`src/rtl/img_mem_arbiter.sv`:
```
// img_mem_arbiter
//   Shares one single-port image memory between the CPU datapath (read/write)
//   and the display readout engine (read-only). The display is the real-time
//   requester. Under contention the CPU is guaranteed a slot after at most
//   BURST_MAX consecutive display grants.
//
//   Optional build macro IMG_ARB_ROUND_ROBIN_EN: when defined, contention is
//   resolved by alternating with the previous owner, and the BURST_MAX limit
//   is not used.
//
// Ports
//   clk, rst           clock; asynchronous active-low reset
//   cpu_req/we/addr/wdata   CPU request channel (held stable until granted)
//   cpu_gnt            CPU access accepted this cycle
//   cpu_rdata/rvalid   CPU read return (rvalid is a one-cycle pulse)
//   dsp_req/addr       display read request channel
//   dsp_gnt            display access accepted this cycle
//   dsp_rdata/rvalid   display read return
//   mem_addr/we/wdata  image memory drive
//   mem_rdata          image memory read data, RD_LAT cycles after address
//   owner              debug: 00 idle, 01 CPU, 10 display (this cycle)
module img_mem_arbiter #(
    parameter int ADDR_W    = 32,
    parameter int DATA_W    = 8,
    parameter int BURST_MAX = 16,
    parameter int RD_LAT    = 1
) (
    input  logic              clk,
    input  logic              rst,
    input  logic              cpu_req,
    input  logic              cpu_we,
    input  logic [ADDR_W-1:0] cpu_addr,
    input  logic [DATA_W-1:0] cpu_wdata,
    output logic              cpu_gnt,
    output logic [DATA_W-1:0] cpu_rdata,
    output logic              cpu_rvalid,
    input  logic              dsp_req,
    input  logic [ADDR_W-1:0] dsp_addr,
    output logic              dsp_gnt,
    output logic [DATA_W-1:0] dsp_rdata,
    output logic              dsp_rvalid,
    output logic [ADDR_W-1:0] mem_addr,
    output logic              mem_we,
    output logic [DATA_W-1:0] mem_wdata,
    input  logic [DATA_W-1:0] mem_rdata,
    output logic [1:0]        owner
);

    localparam logic [1:0] TAG_NONE = 2'b00;
    localparam logic [1:0] TAG_CPU  = 2'b01;
    localparam logic [1:0] TAG_DSP  = 2'b10;

    logic [1:0]        tag_p [RD_LAT];
    logic [1:0]        new_tag;
    logic [ADDR_W-1:0] addr_hold;
    logic [DATA_W-1:0] wdata_hold;
    logic [DATA_W-1:0] cpu_rdata_hold;
    logic [DATA_W-1:0] dsp_rdata_hold;
    logic              cpu_wins;

`ifdef IMG_ARB_ROUND_ROBIN_EN
    // Under contention, whoever was not granted last wins.
    logic last_dsp;

    always_comb begin
        cpu_wins = last_dsp;
    end

    always_ff @(posedge clk or negedge rst) begin
        if (!rst) begin
            last_dsp <= 1'b1;
        end else if (cpu_gnt) begin
            last_dsp <= 1'b0;
        end else if (dsp_gnt) begin
            last_dsp <= 1'b1;
        end
    end
`else
    localparam logic [7:0] BURST_LIM = 8'(BURST_MAX);

    // Consecutive display grants taken while the CPU is waiting.
    logic [7:0] run_cnt;

    always_comb begin
        cpu_wins = (run_cnt >= BURST_LIM);
    end

    always_ff @(posedge clk or negedge rst) begin
        if (!rst) begin
            run_cnt <= '0;
        end else if (!cpu_req || cpu_gnt) begin
            run_cnt <= '0;
        end else if (dsp_gnt && (run_cnt < BURST_LIM)) begin
            run_cnt <= run_cnt + 8'd1;
        end
    end
`endif

    // Grant selection; gated by reset so nothing transfers while held in reset.
    always_comb begin
        cpu_gnt = 1'b0;
        dsp_gnt = 1'b0;
        if (rst) begin
            if (cpu_req && dsp_req) begin
                cpu_gnt = cpu_wins;
                dsp_gnt = !cpu_wins;
            end else begin
                cpu_gnt = cpu_req;
                dsp_gnt = dsp_req;
            end
        end
    end

    assign owner = {dsp_gnt, cpu_gnt};

    // Memory drive: granted requester, otherwise hold the last address/data.
    always_comb begin
        mem_addr  = addr_hold;
        mem_wdata = wdata_hold;
        mem_we    = 1'b0;
        if (cpu_gnt) begin
            mem_addr  = cpu_addr;
            mem_wdata = cpu_wdata;
            mem_we    = cpu_we;
        end else if (dsp_gnt) begin
            mem_addr  = dsp_addr;
        end
    end

    always_ff @(posedge clk or negedge rst) begin
        if (!rst) begin
            addr_hold  <= '0;
            wdata_hold <= '0;
        end else begin
            addr_hold  <= mem_addr;
            wdata_hold <= mem_wdata;
        end
    end

    // Read-tag pipeline: a granted read enters stage 0 at the grant edge and
    // reaches the last stage exactly in the cycle its data is on mem_rdata.
    always_comb begin
        new_tag = TAG_NONE;
        if (cpu_gnt && !cpu_we) begin
            new_tag = TAG_CPU;
        end else if (dsp_gnt) begin
            new_tag = TAG_DSP;
        end
    end

    always_ff @(posedge clk or negedge rst) begin
        if (!rst) begin
            for (int i = 0; i < RD_LAT; i++) begin
                tag_p[i] <= TAG_NONE;
            end
        end else begin
            tag_p[0] <= new_tag;
            for (int i = 1; i < RD_LAT; i++) begin
                tag_p[i] <= tag_p[i-1];
            end
        end
    end

    // Read return: data is passed straight through on the rvalid cycle and
    // captured so rdata holds until the next return for that requester.
    assign cpu_rvalid = (tag_p[RD_LAT-1] == TAG_CPU);
    assign dsp_rvalid = (tag_p[RD_LAT-1] == TAG_DSP);
    assign cpu_rdata  = cpu_rvalid ? mem_rdata : cpu_rdata_hold;
    assign dsp_rdata  = dsp_rvalid ? mem_rdata : dsp_rdata_hold;

    always_ff @(posedge clk or negedge rst) begin
        if (!rst) begin
            cpu_rdata_hold <= '0;
            dsp_rdata_hold <= '0;
        end else begin
            if (cpu_rvalid) begin
                cpu_rdata_hold <= mem_rdata;
            end
            if (dsp_rvalid) begin
                dsp_rdata_hold <= mem_rdata;
            end
        end
    end

endmodule

```
`config.mk`:
```
export PLATFORM = ihp-sg13g2
export DESIGN_NAME = img_mem_arbiter
export DESIGN_NICKNAME = d
export VERILOG_FILES = /design/src/rtl/img_mem_arbiter.sv
export SDC_FILE = /design/constraint.sdc
export NUM_CORES = 1
export LEC_CHECK = 0
export ABC_AREA = 1
export BUFFER_PORTS_ARGS = -buffer_cell sg13g2_buf_1
export CAP_MARGIN = 20
export CORE_ASPECT_RATIO = 1.2
export CORE_MARGIN = 30
export CORE_UTILIZATION = 40
export CTS_BUF_LIST = sg13g2_buf_4 sg13g2_buf_8
export CTS_CLUSTER_DIAMETER = 100
export DETAILED_ROUTE_END_ITERATION = 10
export PLACE_DENSITY = 0.73
export REMOVE_ABC_BUFFERS = 1
export SYNTH_ARGS = -nofsm -noshare
export SYNTH_HDL_FRONTEND = slang
export SYNTH_SLANG_ARGS = --single-unit
export TNS_END_PERCENT = 1
```
`constraint.sdc`:
```
create_clock -name clk -period 1.5 [get_ports clk]
set_clock_uncertainty 0.2 [all_clocks]
set_input_delay 0 -clock clk [delete_from_list [all_inputs] [get_ports clk]]
set_output_delay 0 -clock clk [all_outputs]
set_load 0.05 [all_outputs]
```
==> flow_summary.json, run 1 <==
{
  "hold_violations": 0,
  "drv_fanout": 1,
  "via_per_inst": 5.18,
  "drive_above_1_share_pct": 20.2,
  "start_kind": "flip-flop",
  "synth.largest_area_cell": "dfrbpq_1",
  "hpwl_um": 13500,
  "start_util_pct": 40.4,
  "slew_viol_final": 0,
  "crit_path_end_kind": "primary output",
  "clock_sinks": 66,
  "criticalPathCategory": "reg -> out",
  "placement.io_buffers": 147,
  "hp-class": "in -> reg",
  "power_mw": 5.56,
  "hold_start": "cpu_addr[14]",
  "maxSlewHeadroom_pct": 89.7,
  "placedCellCount": 574,
  "r2r-end": "run_cnt[0]",
  "dr_total_vias": 3719,
  "drc": 0,
  "drtIter0Drc": 201,
  "layout_common_cells": "138 x buf_1, 95 x inv_1, 89 x dlygate4sd3_1",
  "final_nets": 791,
  "synth_cells": 402,
  "status": "finished, violations left",
  "power.density_nw_per_um2": 539,
  "tritoncts": "built",
  "syn_area_per_cell_um2": 14.6,
  "drv_cap": 0,
  "synth_area_leaders": "dfrbpq_1 55%, nand2_1 14%, nand3_1 10%",
  "clk_pin_slew_ps": 30,
  "fill_cells": 621,
  "worst_ir_drop_vdd_v": 0.0109,
  "crit_arrival_ps": 1400,
  "antenna_found_initial": 0,
  "final_common_cell": "buf_1",
  "synthDistinctLibCells": 20,
  "tap_cells": 0,
  "htree_levels": 4,
  "whs_path_depth": 4,
  "rows": 35,
  "grt_pass1_vias": 3821,
  "r2r_cells": 15,
  "violations": "fanout limit, setup timing",
  "p_leak_nw": 380,
  "grt.total_usage_pct": 8.13,
  "fin_crit_ps": 1600,
  "placed_area_um2": 7820,
  "die_w_um": 171,
  "insertion_delay_ps": 330,
  "io_pins": 148,
  "final_area_um2": 10300,
  "areaGrowthSynthToFinish_pct": 75.7,
  "period_share_pct": 107,
  "die_area_um2": 32900,
  "netlist.area_leader.share_pct": 55.0,
  "root_buffer": "buf_4",
  "min_to": "addr_hold[14]",
  "worstPathMaxFanout": 8,
  "drt_pass1_iterations": 4,
  "syn_area_um2": 5880,
  "rsz0062_at_grt": "yes",
  "ys.warnings.count": 1,
  "grt_pass1_wl_um": 29000,
  "crit_required_ps": 1300,
  "fin_cells": 718,
  "coreArea_um2": 14500,
  "grt_max_degree": 17,
  "wl_per_cell_um": 27.4,
  "r2r-start": "run_cnt[4]",
  "synth-seq-area-share_pct": 55.0,
  "fmax_mhz": 626,
  "clock_path_buffers": 2,
  "finalSetupViolations": 41,
  "diodes": 0,
  "setup_slack_ps": -98.5,
  "die_y_um": 193,
  "finalWirelength_um": 19700,
  "holdWs_ps": 49.4,
  "routabilityCongestion": 0.589,
  "postRouteAntennaNets": 0,
  "overflow": 0,
  "reg2reg_slack_ps": -90,
  "synth.ff_latch_count": 66,
  "tns_ps": -2720,
  "tightest_slew_ps": 257,
  "numCtsBuffers": 17
}
[final cells by class]
cell class,instances,area (um2),area share (%)
repair buffers,306,4050,39.3
flip-flops and latches,66,3240,31.4
multi-input cells,232,2100,20.3
clock inverters,14,76.2,0.738
inverters,83,463,4.48
clock buffers,17,392,3.80
[routing by layer]
layer / GRT usage [%] / routed length [um]
Metal2: 21.9 / 11100
Metal3: 11.3 / 7910
Metal4: 0.494 / 726
Metal5: 0 / 0
[metrics by stage]
step	utilization (%)	setup slack (ps)
6_report	71.0	-98.5
5_1_grt	71.0	-213
4_1_cts	69.5	-38.8
3_5_place_dp	53.7	97.8
3_3_place_gp	53.6	189
2_1_floorplan	-	-577
[worst max-delay path, stage by stage, from the launching register on]
cell      delay [ps]
dfrbpq_2         190
nor2_2            80
nand3_1          130
buf_1            100
nand2_2           50
buf_8            100
buf_16            80
buf_16            70
nand3_1          100
nand2_2           70
buf_8            100
[registers in the layout (all words and copies together), names as in the netlist]
name,flops
cpu_rdata_hold,8
addr_hold,32
tag_p,2
run_cnt,8
wdata_hold,8
dsp_rdata_hold,8
[power by group]
part           total (mW)  switching, mW  internal, mW
Clock                1.34          0.506         0.830
Sequential           2.68         0.0400          2.64
Combinational        1.54          0.852         0.693
[cells in the mapped netlist]
library cell	instances
o21ai_1	9
buf_2	6
nor2_2	3
nand2_1	110
nor2_1	14
inv_1	82
dfrbpq_1	66
nand3_1	65
nand2_2	3
nor4_1	1
mux2_1	8
nor2b_1	4
buf_8	2
buf_1	10
a21oi_1	9
nand4_1	1
nand2b_1	1
inv_4	1
nor3_1	4
buf_4	3
[cell families (layout without fill, tap and decap cells)]
family          Yosys count  after routing  synth area share [%]
compound gates           18             18                  2.78
buf+inv                 104            420                  11.5
flops                    66             66                  55.0
mux                       8              8                  2.47
simple gates            206            206                  28.2
[worst max path at each step]
| stage | slack (ps) | depth (start not counted) | startpoint | to |
|---|---|---|---|---|
| 6_report | -100 | 10 | run_cnt[4] | mem_addr[27] |
| 4_1_cts | -40 | 9 | run_cnt[6] | mem_addr[16] |
| 2_1_floorplan | -580 | 6 | run_cnt[4] | addr_hold[0] |
| 3_3_place_gp | 190 | 8 | run_cnt[4] | addr_hold[3] |
| 3_5_place_dp | 100 | 8 | run_cnt[4] | addr_hold[16] |
| 5_1_grt | -210 | 10 | run_cnt[4] | mem_addr[27] |
[repair_timing]
item / in CTS / in global routing
resized for setup: 51 / 41
endpoints found under the setup margin: 41 / 59
hold buffers: 89 / 1
endpoints found under the hold margin: 69 / 1
pin swaps: 13 / 12
setup buffers: 20 / 5
Power figures use the tool's default switching activity.
==> inputs of run 2 (changes only) <==
--- a/config.mk
+++ b/config.mk
@@ -5,7 +5,6 @@
 export SDC_FILE = /design/constraint.sdc
 export NUM_CORES = 1
 export LEC_CHECK = 0
-export ABC_AREA = 1
 export BUFFER_PORTS_ARGS = -buffer_cell sg13g2_buf_1
 export CAP_MARGIN = 20
 export CORE_ASPECT_RATIO = 1.2
@@ -14,7 +13,7 @@
 export CTS_BUF_LIST = sg13g2_buf_4 sg13g2_buf_8
 export CTS_CLUSTER_DIAMETER = 100
 export DETAILED_ROUTE_END_ITERATION = 10
-export PLACE_DENSITY = 0.73
+export PLACE_DENSITY = 0.72
 export REMOVE_ABC_BUFFERS = 1
 export SYNTH_ARGS = -nofsm -noshare
 export SYNTH_HDL_FRONTEND = slang
==> run 2 against run 1 <==
Effect of this change: first-iteration DRC count rose by 8.5%; wire length rose by 8.7%; combinational power rose by 9%; cell count fell by 1.4%; highest routed layer unchanged; the flow still finishes with violations (fanout limit, setup timing); flip-flop and latch count did not move; register-to-register slack barely moved; synthesized cell count fell by 10%; core utilization rose by 1.4 points; clock-buffer cell count did not move.
==> flow_summary.json, run 2 <==
{
  "synth.top_cells.by_count": "104 x nor2_1, 66 x dfrbpq_1, 33 x nor4_1, 33 x o21ai_1, 32 x nand3b_1",
  "setup_slack_ps": -176,
  "crit_arrival_ps": 1480,
  "pwr-share-seq_pct": 47.4,
  "routabilityCongestion": 0.598,
  "holdWs_ps": 30.6,
  "start_kind": "flip-flop",
  "power.density_nw_per_um2": 518,
  "clock_path_buffers": 2,
  "drc": 0,
  "synth.ff_latch_count": 66,
  "layout_common_cells": "157 x buf_1, 93 x dlygate4sd3_1, 84 x nor2_1",
  "finalSetupViolations": 46,
  "htree_levels": 4,
  "critPathTopFamily": "buffers and inverters",
  "p_sw_share_pct": 25.7,
  "placed_area_um2": 8500,
  "criticalPathCategory": "reg -> out",
  "tritoncts": "built",
  "postRouteAntennaNets": 0,
  "syn_area_per_cell_um2": 17.2,
  "maxSlewHeadroom_pct": 89.9,
  "final_nets": 781,
  "fmax_mhz": 597,
  "root_buffer": "buf_4",
  "syn_area_um2": 6200,
  "diodes": 0,
  "regMostFlops": "addr_hold",
  "drt_pass1_iterations": 4,
  "rows": 36,
  "dr_total_vias": 3946,
  "tightest_slew_ps": 254,
  "violations": "fanout limit, setup timing",
  "clk_pin_slew_ps": 30,
  "crit_required_ps": 1300,
  "worstPathMaxFanout": 8,
  "crit_path_end_kind": "primary output",
  "period_share_pct": 112,
  "rsz0062_at_grt": "yes",
  "pwr-share-comb_pct": 29.0,
  "numCtsBuffers": 17,
  "fin_crit_ps": 1680,
  "drtIter0Drc": 218,
  "areaGrowthSynthToFinish_pct": 80.0,
  "synth.largest_area_cell": "dfrbpq_1",
  "final_common_cell": "buf_1",
  "hold_violations": 0,
  "switching_power_mw": 1.49,
  "ys.warnings.count": 1,
  "synth_area_leaders": "dfrbpq_1 52%, nor2_1 12%, mux2_1 7.3%",
  "crit_chain": "nor4_2, a21o_2, buf_8, buf_16, nor2_2, nor4_2, buf_2, buf_8",
  "drv_cap": 0,
  "start_util_pct": 40.2,
  "wl_per_cell_um": 30.2,
  "p_leak_nw": 392,
  "netlist.area_leader.share_pct": 52.2,
  "path_buf_inv": 4,
  "overflow": 0,
  "clock_sinks": 66,
  "drive_above_1_share_pct": 24.3,
  "tap_cells": 0,
  "synthDistinctLibCells": 26,
  "hpwl_um": 14300,
  "grt_pass1_wl_um": 31500,
  "die_w_um": 174,
  "io_pins": 148,
  "grt.total_usage_pct": 8.34,
  "die_area_um2": 34100,
  "insertion_delay_ps": 330,
  "synth-seq-area-share_pct": 52.2,
  "worst_ir_drop_vdd_v": 0.00893,
  "power.share.clock_pct": 23.6,
  "drv_fanout": 1,
  "via_per_inst": 5.57,
  "slew_viol_final": 0,
  "cpPeakStageDelay_ps": 190,
  "ys.flop_type": "dfrbpq_1",
  "largest_register_ffs": 32,
  "placement.io_buffers": 147,
  "grt_max_degree": 17,
  "final_area_um2": 11200,
  "status": "finished, violations left",
  "hp-class": "in -> reg",
  "die_y_um": 196,
  "coreArea_um2": 15400,
  "antenna_found_initial": 0,
  "grt_pass1_vias": 4162,
  "p_int_mw": 4.30,
  "synth.most_common_cell": "nor2_1",
  "reg2reg_slack_ps": -100,
  "dp_slack_ps": -43.2,
  "finalWirelength_um": 21400,
  "synth_cells": 361,
  "critical_path.slowest_cell": "dfrbpq_2"
}
==> run 2: changes by cell type after synthesis, moves of 32 or more <==
cell      before  now
nand2_1      110    4
nor2_1        14  104
inv_1         82    8
nand3_1       65    4
nand3b_1       0   32
nor4_1         1   33
==> run 2: cell families after synthesis <==
family	share of synthesized area, %
AOI/OAI and AO/OA	6.03
buffers and inverters	6.09
DFF	52.2
muxes	7.32
and+or+nand+nor	28.4
==> run 2: cell type report <==
cell class	count	area, um2
sequential	66	3240
inverter	8	45.4
clock buffer	17	392
fill	630	4260
clock inverter	14	76.2
timing repair buffer	345	4410
multi-input combinational	258	3000
==> run 2: metrics by stage <==
| step | total power, mW | std cells | setup TNS, ps | util, % |
|---|---|---|---|---|
| after detailed placement | 4.18 | 573 | -289 | 55.1 |
| after global placement | 4.16 | 572 | 0 | 55.1 |
| after floorplan | 3.44 | 332 | -37320 | - |
| final | 5.78 | 708 | -5430 | 72.4 |
| after global routing | 5.98 | 708 | -9630 | 72.4 |
| after CTS | 5.76 | 708 | -5120 | 71.9 |
==> run 2: path summary, 6_finish.rpt <==
path,cells past startpoint,to,from
worst max-delay path,8,mem_addr[29],run_cnt[5]
worst min register to register,1,run_cnt[7],run_cnt[7]
max in group asynchronous,6,addr_hold[16],rst
min in group asynchronous,3,addr_hold[11],rst
worst min-delay path,5,addr_hold[19],dsp_req
worst max register to register,13,run_cnt[1],run_cnt[5]
==> run 2: worst reg2reg max path, stage by stage (launching register included) <==
cell      delay (ps)
dfrbpq_2         190
nor4_2           160
buf_1            110
buf_1             70
buf_1             70
buf_1             70
buf_1             70
buf_1             70
buf_2             80
buf_2             70
and2_2           120
buf_1             80
a221oi_1          70
nor2_1            60
==> run 2: power groups by stage <==
stage / Sequential, mW / Clock, mW / Combinational (mW)
finish: 2.74 / 1.37 / 1.68
CTS: 2.74 / 1.38 / 1.65
floorplan: 2.74 / 0 / 0.698
global placement: 2.75 / 0 / 1.41
detailed placement: 2.76 / 0 / 1.42
global route: 2.75 / 1.46 / 1.77
==> run 2: what timing repair did <==
action | 4_1_cts | 5_1_grt
gates cloned | 0 | 0
setup buffers | 19 | 3
gates resized for setup | 79 | 22
setup endpoints to repair | 44 | 65
endpoints found under the hold margin | 68 | 0
hold buffers | 94 | 0
pin swaps | 12 | 7
==> run 2: routing by layer <==
layer / GRT usage [%] / wire, um
Metal2: 22.3 / 12000
Metal4: 0.519 / 937
Metal3: 11.8 / 8470
Metal5: 0 / 0
==> inputs of run 3 (changes only) <==
--- a/config.mk
+++ b/config.mk
@@ -12,6 +12,7 @@
 export CORE_UTILIZATION = 40
 export CTS_BUF_LIST = sg13g2_buf_4 sg13g2_buf_8
 export CTS_CLUSTER_DIAMETER = 100
+export CTS_CLUSTER_SIZE = 6
 export DETAILED_ROUTE_END_ITERATION = 10
 export PLACE_DENSITY = 0.72
 export REMOVE_ABC_BUFFERS = 1
==> constraint.sdc (replaced) <==
create_clock -name clk -period 1.5 [get_ports clk]
set_clock_uncertainty 0.2 [all_clocks]
set_input_delay 0.15 -clock clk [delete_from_list [all_inputs] [get_ports clk]]
set_output_delay 0.15 -clock clk [all_outputs]
set_load 0.05 [all_outputs]
==> run 3 against run 2 <==
Effect of this change: the flow still finishes with violations (fanout limit, setup timing); design area is 0.37% lower; largest cell class unchanged; flip-flop and latch count unchanged; sequential share of layout area rose by 0.11 points; critical path depth unchanged; largest power group unchanged; clock-buffer cell count unchanged; sequential power about the same; clock power about the same; worst setup slack worse by 120 ps; first-iteration DRC count fell by 3.7%; core utilization is 0.27 points lower; combinational power hardly changed; global-route usage about the same.
==> flow_summary.json, run 3 (synthesis results as in run 2) <==
{
  "status": "finished, violations left",
  "violations": "fanout limit, setup timing",
  "p_int_mw": 4.32,
  "die_w_um": 174,
  "wl_metal4_um": 840,
  "worstPathMaxFanout": 7,
  "clk_pin_slew_ps": 40,
  "switching_power_mw": 1.50,
  "final_nets": 752,
  "p_sw_share_pct": 25.8,
  "drt_pass1_iterations": 4,
  "slew_viol_final": 0,
  "htree_levels": 4,
  "dp_slack_ps": -189,
  "critPathTopFamily": "buffers and inverters",
  "crit_top_cell": "buf_8",
  "postRouteAntennaNets": 0,
  "worst_ir_drop_vdd_v": 0.00829,
  "power.density_nw_per_um2": 524,
  "coreArea_um2": 15400,
  "crit_chain": "nor4_2, a21o_2, buf_8, buf_8, nor2_1, nor4_2, buf_2, buf_8",
  "grt_pass1_wl_um": 31200,
  "drive_above_1_share_pct": 27.8,
  "rows": 36,
  "grt_max_degree": 17,
  "wl_metal3_um": 8580,
  "start_kind": "flip-flop",
  "wl_per_cell_um": 31.7,
  "drv_fanout": 1,
  "insertion_delay_ps": 340,
  "areaGrowthSynthToFinish_pct": 79.3,
  "cpPeakStageDelay_ps": 200,
  "maxSlewHeadroom_pct": 90.5,
  "hpwl_um": 14600,
  "largest_register_ffs": 32,
  "finalSetupViolations": 45,
  "via_per_inst": 5.72,
  "fmax_mhz": 558,
  "hp-class": "in -> async",
  "finalWirelength_um": 21500,
  "criticalPathCategory": "reg -> out",
  "hold_violations": 0,
  "drtIter0Drc": 210,
  "antenna_found_initial": 0,
  "die_area_um2": 34100,
  "rsz0062_at_grt": "yes",
  "die_y_um": 196,
  "p_leak_nw": 402,
  "crit_path_end_kind": "primary output",
  "clock_path_buffers": 2,
  "utilization_pct": 72.1,
  "power.share.clock_pct": 23.6,
  "layout_common_cells": "126 x buf_1, 84 x dlygate4sd3_1, 79 x buf_8",
  "overflow": 0,
  "fin_crit_ps": 1790,
  "path_buf_inv": 4,
  "period_share_pct": 119,
  "crit_required_ps": 1150,
  "root_buffer": "buf_4",
  "final_common_cell": "buf_1",
  "grt.total_usage_pct": 8.32,
  "dr_total_vias": 3887,
  "placement.io_buffers": 147,
  "regMostFlops": "addr_hold",
  "start_util_pct": 40.2,
  "reg2reg_slack_ps": 40,
  "diodes": 0,
  "drv_cap": 0,
  "pwr-share-seq_pct": 47.1,
  "grt_pass1_vias": 4079,
  "routabilityCongestion": 0.596,
  "tightest_slew_ps": 238,
  "clock_sinks": 66,
  "tap_cells": 0,
  "setup_slack_ps": -291,
  "pwr-share-comb_pct": 29.4,
  "critical_path.slowest_cell": "dfrbpq_2",
  "tritoncts": "built",
  "drt-metal2-wl_um": 12100,
  "numCtsBuffers": 17,
  "drc": 0,
  "crit_arrival_ps": 1440,
  "io_pins": 148
}
-- run 3: cell types whose count changed in the layout (fill, tap and decap cells not counted), moves of 4 or more --
cell | before | now
buf_8 | 73 | 79
buf_4 | 4 | 11
nor2_1 | 84 | 77
buf_2 | 33 | 29
nor2_2 | 20 | 27
dlygate4sd3_1 | 93 | 84
buf_1 | 157 | 126
-- run 3: path summary, 6_finish.rpt --
path,endpoint,cells past startpoint,start
worst max-delay path,mem_addr[14],8,run_cnt[4]
worst min register to register,dsp_rdata_hold[1],1,dsp_rdata_hold[1]
max in group asynchronous,cpu_rdata_hold[3],4,rst
worst min-delay path,addr_hold[3],2,rst
worst max register to register,addr_hold[16],9,run_cnt[4]
min in group clk,tag_p[0],6,cpu_req
-- run 3: metrics by stage --
stage	area [um2]	TNS [ps]	hold slack (ps)	power, mW	std cells
finish	11100	-9980	54.3	5.82	679
global route	11100	-14820	22.4	6.02	679
CTS	10900	-10220	6.69	5.79	675
detailed placement	8490	-2310	83.7	4.19	562
global placement	8480	-532	81.9	4.16	561
floorplan	5860	-43670	5.85	3.44	332
-- run 3: layer usage --
metal / track usage [%] / vias to the layer above / share of wire (%)
Metal1: - / 1927 / -
Metal2: 22.2 / 1819 / 56
Metal3: 12.0 / 141 / 40
Metal4: 0.299 / 0 / 3.9
Metal5: 0 / - / 0
-- run 3: what timing repair did --
item | CTS | global route
setup buffers | 4 | 3
hold buffers | 84 | 1
setup endpoints to repair | 67 | 61
pin swaps | 15 | 8
gates resized for setup | 92 | 32
endpoints found under the hold margin | 63 | 1
-- run 3: power groups by stage --
stage,Sequential (mW),Clock [mW],Combinational (mW)
finish,2.74,1.37,1.71
global route,2.75,1.48,1.79
detailed placement,2.76,0,1.43
global placement,2.75,0,1.41
CTS,2.74,1.40,1.65
floorplan,2.74,0,0.698
-- run 3: final cells by class --
class	instances	area (um2)
clock buffers	17	392
inverters	8	56.2
flip-flops and latches	66	3240
fillers	613	4300
multi-input cells	258	3020
repair buffers	316	4330
clock inverters	14	76.2
